$ cat config.mk
export PLATFORM = ihp-sg13g2
export DESIGN_NAME = fft_peak_detect
export DESIGN_NICKNAME = d
export VERILOG_FILES = /design/src/rtl/fft_peak_detect.sv
export SDC_FILE = /design/constraint.sdc
export NUM_CORES = 2
export LEC_CHECK = 0
export ABC_CLOCK_PERIOD_IN_PS = 4100
export BUFFER_PORTS_ARGS = -buffer_cell sg13g2_buf_2
export CAP_MARGIN = 40
export CORE_MARGIN = 22
export CORE_UTILIZATION = 25
export CTS_BUF_LIST = sg13g2_buf_4 sg13g2_buf_8
export DETAILED_ROUTE_END_ITERATION = 12
export GPL_TIMING_DRIVEN = 0
export PLACE_DENSITY_LB_ADDON = 0.05
export SETUP_SLACK_MARGIN = 0.05
export SYNTH_ARGS = -nofsm -noshare
export SYNTH_HDL_FRONTEND = slang
export SYNTH_SLANG_ARGS = --single-unit
$ cat constraint.sdc
create_clock -name clk -period 4.1 [get_ports clk]
set_input_delay 0.205 -clock clk [delete_from_list [all_inputs] [get_ports clk]]
set_output_delay 0.205 -clock clk [all_outputs]
set_load 0.03 [all_outputs]
$ cat src/rtl/fft_peak_detect.sv
// -----------------------------------------------------------------------------
// fft_peak_detect
// Scans the positive-frequency bins of the fft_512 output RAM after each
// transform, streams |X[k]|^2 for every bin and reports the strongest bin,
// its magnitude and its frequency in Hz.
//
// Ports:
//   clk, rst           system clock, synchronous active-high reset
//   fft_done           start pulse from fft_512 (ignored while a scan runs)
//   fft_out_addr       bin read address to fft_512 (holds when idle)
//   fft_out_re/_im     signed bin data, READ_LATENCY cycles after the address
//   threshold          minimum peak magnitude for peak_valid
//   busy               scan in progress
//   mag_valid/_bin/_data  one streamed magnitude per bin, in bin order
//   result_valid       one-cycle pulse when the peak results are loaded
//   peak_bin/_mag/_valid/_hz  peak results, held until the next result
// -----------------------------------------------------------------------------
module fft_peak_detect #(
   parameter int NUM_BINS     = 256,
   parameter int READ_LATENCY = 1,
   parameter int SKIP_DC      = 1,
   parameter int BIN_HZ_Q16   = 6000000
) (
   input  logic               clk,
   input  logic               rst,
   input  logic               fft_done,
   output logic [8:0]         fft_out_addr,
   input  logic signed [23:0] fft_out_re,
   input  logic signed [23:0] fft_out_im,
   input  logic [47:0]        threshold,
   output logic               busy,
   output logic               mag_valid,
   output logic [8:0]         mag_bin,
   output logic [47:0]        mag_data,
   output logic               result_valid,
   output logic [8:0]         peak_bin,
   output logic [47:0]        peak_mag,
   output logic               peak_valid,
   output logic [15:0]        peak_hz
);

   localparam logic [8:0]  LAST_BIN  = 9'(NUM_BINS - 1);
   localparam logic [8:0]  START_BIN = (SKIP_DC != 0) ? 9'd1 : 9'd0;
   localparam logic [31:0] BIN_HZ_W  = 32'(BIN_HZ_Q16);

   typedef enum logic [1:0] {
      IDLE  = 2'd0,
      SCAN  = 2'd1,
      DRAIN = 2'd2,
      DONE  = 2'd3
   } state_e;

   state_e      state_q, state_d;
   logic [8:0]  addr_q, addr_d;
   logic        start_s;
   logic        last_cmp_s;

   // {valid, address} delayed to line up with the returning RAM data
   logic [9:0]  dly_q [READ_LATENCY];

   logic signed [46:0] re_ext_s, im_ext_s;
   logic [46:0] p_re_q, p_im_q;
   logic        s1_valid_q;
   logic [8:0]  s1_bin_q;

   logic        mag_valid_q;
   logic [8:0]  mag_bin_q;
   logic [47:0] mag_data_q;

   logic [47:0] max_mag_q, max_mag_d;
   logic [8:0]  max_bin_q, max_bin_d;

   logic        busy_q, result_valid_q, peak_valid_q;
   logic [8:0]  peak_bin_q;
   logic [47:0] peak_mag_q;
   logic [15:0] peak_hz_q, peak_hz_s;

   // Sign-extend before squaring so the 47-bit product is exact.
   assign re_ext_s = 47'(fft_out_re);
   assign im_ext_s = 47'(fft_out_im);

   // The last compare is the cycle the final bin's magnitude is on the stream.
   assign last_cmp_s = mag_valid_q && (mag_bin_q == LAST_BIN);

   // Next-state and address sequencing.
   always_comb begin
      state_d = state_q;
      addr_d  = addr_q;
      start_s = 1'b0;
      case (state_q)
         IDLE: begin
            if (fft_done) begin
               state_d = SCAN;
               addr_d  = 9'd0;
               start_s = 1'b1;
            end else begin
               state_d = IDLE;
            end
         end
         SCAN: begin
            if (addr_q == LAST_BIN) begin
               state_d = DRAIN;
            end else begin
               addr_d = addr_q + 9'd1;
            end
         end
         DRAIN: begin
            if (last_cmp_s) begin
               state_d = DONE;
            end else begin
               state_d = DRAIN;
            end
         end
         DONE:    state_d = IDLE;
         default: state_d = IDLE;
      endcase
   end

   // Running maximum; strict compare keeps the lowest bin on ties.
   always_comb begin
      max_mag_d = max_mag_q;
      max_bin_d = max_bin_q;
      if (start_s) begin
         max_mag_d = 48'd0;
         max_bin_d = START_BIN;
      end else if (mag_valid_q && (mag_data_q > max_mag_q) &&
                   !((SKIP_DC != 0) && (mag_bin_q == 9'd0))) begin
         max_mag_d = mag_data_q;
         max_bin_d = mag_bin_q;
      end else begin
         max_mag_d = max_mag_q;
         max_bin_d = max_bin_q;
      end
   end

   // Bin spacing is Q16.16, so the integer Hz is the product's upper half.
   assign peak_hz_s = 16'((32'(max_bin_d) * BIN_HZ_W) >> 16);

   // State, address and read-address delay line.
   always_ff @(posedge clk) begin
      if (rst) begin
         state_q <= IDLE;
         addr_q  <= 9'd0;
         for (int k = 0; k < READ_LATENCY; k++) begin
            dly_q[k] <= 10'd0;
         end
      end else begin
         state_q  <= state_d;
         addr_q   <= addr_d;
         dly_q[0] <= {(state_q == SCAN), addr_q};
         for (int k = 1; k < READ_LATENCY; k++) begin
            dly_q[k] <= dly_q[k-1];
         end
      end
   end

   // Two-stage magnitude pipeline: square, then sum.
   always_ff @(posedge clk) begin
      if (rst) begin
         p_re_q      <= 47'd0;
         p_im_q      <= 47'd0;
         s1_valid_q  <= 1'b0;
         s1_bin_q    <= 9'd0;
         mag_valid_q <= 1'b0;
         mag_bin_q   <= 9'd0;
         mag_data_q  <= 48'd0;
      end else begin
         p_re_q      <= re_ext_s * re_ext_s;
         p_im_q      <= im_ext_s * im_ext_s;
         s1_valid_q  <= dly_q[READ_LATENCY-1][9];
         s1_bin_q    <= dly_q[READ_LATENCY-1][8:0];
         mag_valid_q <= s1_valid_q;
         mag_bin_q   <= s1_bin_q;
         mag_data_q  <= {1'b0, p_re_q} + {1'b0, p_im_q};
      end
   end

   // Peak tracking, status flags and result registers.
   always_ff @(posedge clk) begin
      if (rst) begin
         max_mag_q      <= 48'd0;
         max_bin_q      <= 9'd0;
         busy_q         <= 1'b0;
         result_valid_q <= 1'b0;
         peak_bin_q     <= 9'd0;
         peak_mag_q     <= 48'd0;
         peak_valid_q   <= 1'b0;
         peak_hz_q      <= 16'd0;
      end else begin
         max_mag_q      <= max_mag_d;
         max_bin_q      <= max_bin_d;
         busy_q         <= (state_d == SCAN) || (state_d == DRAIN);
         result_valid_q <= (state_d == DONE);
         if (last_cmp_s) begin
            peak_bin_q   <= max_bin_d;
            peak_mag_q   <= max_mag_d;
            peak_valid_q <= (max_mag_d >= threshold);
            peak_hz_q    <= peak_hz_s;
         end else begin
            peak_bin_q   <= peak_bin_q;
            peak_mag_q   <= peak_mag_q;
            peak_valid_q <= peak_valid_q;
            peak_hz_q    <= peak_hz_q;
         end
      end
   end

   assign fft_out_addr = addr_q;
   assign busy         = busy_q;
   assign mag_valid    = mag_valid_q;
   assign mag_bin      = mag_bin_q;
   assign mag_data     = mag_data_q;
   assign result_valid = result_valid_q;
   assign peak_bin     = peak_bin_q;
   assign peak_mag     = peak_mag_q;
   assign peak_valid   = peak_valid_q;
   assign peak_hz      = peak_hz_q;

endmodule
* After elaboration in Yosys (flattened, before gate mapping)
Memory sizes are Yosys's and may differ from the RTL's. A register that Yosys moved wholly into a read port is not among the register bits.
Index checks and enable logic that the tools add are counted.
** Word-level totals
- Register bits after elaboration :: 296
- Memory bits (writable) :: 10
- Input port bits :: 99
- Output and inout bits :: 143
- Logic and storage cells :: 61
- Memories :: 1
** Memory list
- dly_q :: depth 1, width 10, rd ports 1, clocked after Yosys merged registers in 1, wr ports 1, RTL line 59 : logic [9:0] dly_q [READ_LATENCY];
** Cells by class
- Add/sub/neg operators :: 2
- Multipliers :: 3
- Order comparisons :: 2
- Eq/ne operators :: 10
- Multiplexer cells :: 18
- Reduce and logical (&&, ||, !) cells :: 10
** Operators by type and width (number)
- $mux W48 :: 2
- $mul A24 B24 Y47 :: 2
- $add A47 B47 Y48 :: 1
- $ge A48 B48 Y1 :: 1
- $gt A48 B48 Y1 :: 1
- $mux W9 :: 4
- $mul A9 B16 Y25 const B :: 1
- $eq A9 B8 Y1 const B :: 2
- $pmux W9 S2 :: 1
- $mux W10 :: 1
- $reduce_or A10 Y1 :: 1
- $add A9 B1 Y9 const B :: 1
- $logic_not A9 Y1 :: 1
- $eq A2 B2 Y1 const B :: 4
- $mux W1 :: 8
- $pmux W2 S4 :: 1
- $eq A2 B1 Y1 const B :: 2
- $ne A2 B2 Y1 const B :: 2
- $logic_and A1 B1 Y1 :: 3
- $reduce_and A3 Y1 :: 1
- $logic_not A2 Y1 :: 1
- $mux W2 :: 1
- $reduce_bool A2 Y1 :: 1
- $logic_not A1 Y1 :: 1
- $logic_or A1 B1 Y1 :: 1

* Depth between registers and ports, before layout
- Word-level depth :: 6
- Mapped depth :: 40

* Least setup slack after synthesis
OpenSTA, ideal clock, no wires.
- Kind :: input to register
- From :: in fft_out_re[9]
- To :: reg p_re_q[46]
- Data arrival time :: 4.093 ns
- Path slack :: -0.111 ns
- Cell stages on the path :: 36
- Cells stage by stage :: buf_16 -> buf_16 -> and2_1 -> buf_8 -> and2_1 -> buf_4 -> xor2_1 -> or3_1 -> buf_4 -> a21oi_1 -> or4_1 -> buf_8 -> xnor2_1 -> nor3_1 -> nor4_1 -> xor2_1 -> xnor2_1 -> xor2_1 -> and3_1 -> buf_4 -> a21o_1 -> buf_2 -> nand2b_2 -> a21oi_2 -> nor4_2 -> o21ai_1 -> a221oi_1 -> o21ai_1 -> a21oi_2 -> o21ai_1 -> nand2_2 -> a21o_2 -> a221oi_1 -> nand3b_1 -> xnor2_1 -> nor2_2
** Between the ends
- Word-level cells in the longest chain between the ends :: 1
** RTL lines
- start: declaration :: RTL line 28 : input logic signed [23:0] fft_out_re,
- $mul A24 B24 Y47 :: RTL line 168 : p_re_q <= re_ext_s * re_ext_s;
- end signal: assignment :: RTL line 168
- end: declaration :: RTL line 62 : logic [46:0] p_re_q, p_im_q;
Every way passes these cells.
A chain may end at the register's enable or synchronous reset.

* Worst setup path in the final report
- From :: in fft_out_im[10]
- To :: reg p_im_q[30]
** Between the ends
- Word-level cells in the longest chain between the ends :: 1
** RTL lines
- start: declaration :: RTL line 29 : input logic signed [23:0] fft_out_im,
- $mul A24 B24 Y47 :: RTL line 169 : p_im_q <= im_ext_s * im_ext_s;
- end signal: assignment :: RTL line 169
- end: declaration :: RTL line 62
Every way passes these cells.

==> run metrics <==
crit path launch type=input port; Fin Clk Skew=0.0157 ns; vias in the first global route=95200; HPWL after detailed placement=531000 um; Root Buffer Master=buf_8; top cell type's share of synthesized area=16.2%; Syn Inst Count=13200; Max-slew headroom=69.9%; Cells after DPL=14300; die area=666000 um2; syn avg cell area=11.3 um2; CTS tree=done; first-pass GRT wire length=853000 um; Slew @ Worst Pin=0.755 ns; FF+latch count, synth=314; WHS=0.147 ns; min cycle time layout=5.16 ns; Crit. End Element=flop; final wirelength=632000 um; most used cell, CP=buf_1; Synth area leader=xnor2_1; worst min path class=in2reg; final instance area=187000 um2; Hold Vio Cnt, Final=0; layout net count=16100; chip height=816 um; failing checks=negative setup slack; slowest library cell on the worst path=xnor2_1; Starting Density=25.0%; Placement Rows=204; Clock Latency Late Sink=0.33 ns; # fillers=41600; via count=101000; # setup viols final=65; Final Cycle Share=126%; CTS H-tree depth=3; Area Overhead vs Synth=25.5%; 1st-pass router iterations=7; share of cells above drive strength 1=17.1%; final core utilization=31.4%; max cap viols=0; Global Route Usage Sum=11.6%; pin count of the biggest net entering global routing=9; synth cell count leaders=1662 x xnor2_1, 1587 x nand2_1, 1333 x o21ai_1; max-fanout violation count=0; Post-DRT Antenna Nets=0; DRT iter0 DRCs=7507; most common cell in the netlist=xnor2_1; Buf/Inv on CP=28; Yosys warning count=1; Die W=816 um; initial antenna violation count=12; register clock-pin slew on the reported worst setup and hold paths=0.04 ns; Post-DP Area=157000 um2; # IOs=242; worst-path maximum fanout=8; Setup CP Type=in2reg; Worst EP arrival=5.36 ns; worst setup margin=-1.06 ns; Unique masters post-synth=45; mapped cell area=149000 um2; via/cell ratio=6.32; RSZ-0062 raised after global routing=true; critical path's top delay family=buffers and inverters; TritonCTS Buffers=50; ys flop type=dfrbpq_1; Seq/Total Area, Yosys=10.3%; DRC errors left=0; total grt overflow=0; clk sinks=314; Port Buffers=196; core box area=595000 um2; Critical Path RT=4.30 ns; pins over their slew limit=0; Max Fclk=0.194 GHz; Finished Layout Cells=16000; status=finished, violations left; final RePlAce weighted congestion=0.533; wire per inst=39.5 um; max incr delay on CP=0.41 ns; CTS Buffer Depth=3; TAP cells=0; Synth area leaders=xnor2_1 16%, dfrbpq_1 10%, o21ai_1 8.1%
## metal layers
layer	vias to the layer above	wire length (um)	share of wire [%]	GRT usage, %
Metal1	49000	-	-	-
Metal2	47500	301000	48	26.8
Metal3	4426	278000	44	18.8
Metal4	210	49900	7.9	1.64
Metal5	-	3500	0.55	0.144
## per-stage QoR
stage          TNS (ns)  worst slack [ns]
4_1_cts          -32.57             -1.03
6_report         -30.78             -1.06
5_1_grt          -50.38             -1.34
3_5_place_dp    -368.07             -4.28
2_1_floorplan   -0.0566           -0.0566
3_3_place_gp    -123.04             -2.51
## kinds of logic (layout without fill, tap and decap cells)
logic type                after synthesis  in the layout  synth area share (%)
muxes                                 188            188                  2.29
AOI/OAI and AO/OA                    3137           3137                  21.1
and+or+nand+nor                      5165           5165                  29.1
buffers and inverters                2084           4541                  14.5
xor gates and xnor gates             2332           2332                  22.7
DFF                                   314            314                  10.3
other                                   1            316               0.00487
## path summary, 6_finish.rpt
check	slack [ns]	end	from	cells after the start
worst min-delay path	0.15	p_re_q[0]$_SDFF_PP0_	fft_out_re[0]	3
worst max register to register	-0.45	peak_valid$_SDFFE_PP0P_	max_mag_q[23]$_SDFF_PP0_	37
worst max-delay path	-1.06	p_im_q[30]$_SDFF_PP0_	fft_out_im[10]	48
worst min register to register	0.26	s1_bin_q[1]$_SDFF_PP0_	dly_q[0][1]$_SDFF_PP0_	1
## repair_timing
action / CTS / global route
hold buffers: 0 / 0
resized for setup: 1864 / 563
pin swaps: 687 / 733
gates cloned: 0 / 0
endpoints found under the setup margin: 188 / 101
setup buffers: 1071 / 702
## flip-flops by register name, indices dropped and copies added (netlist names), 10 cells and up
name,cells
mag_data,48
max_mag_q,48
peak_mag,48
p_im_q,46
p_re_q,46
peak_hz,16
dly_q,10
## cells in the final DEF (no fill, tap or decap), types with 314 or more instances in the layout
cell type  count
a21oi_1      787
a22oi_1      332
and2_1       326
buf_1       2182
buf_2        933
buf_8        488
inv_1        315
nand2_1     1449
nor2_1      1202
o21ai_1     1333
tiehi        314
xnor2_1     1662
xor2_1       670
## layout make-up
cell class	count	area, um2	area share (%)
antenna	2	10.9	0.00582
buffer	1677	22700	12.1
clock buffer	57	1340	0.719
clock inverter	7	49.0	0.0262
inverter	350	2020	1.08
multi-input combinational	10800	115000	61.3
sequential	314	15400	8.24
tie	314	2280	1.22
timing repair buffer	2450	28600	15.3
## worst register-to-register path: cells and delay by family, from the launching register on
kind / cells / stage delay [ns]
compound gates: 9 / 1.37
buf+inv: 16 / 1.27
flops: 1 / 0.22
mux: 1 / 0.23
simple gates: 11 / 1.32
Power is left out: the tool's default activity adds up to more than one toggle a clock period on the data nets, which glitch-free logic cannot reach.
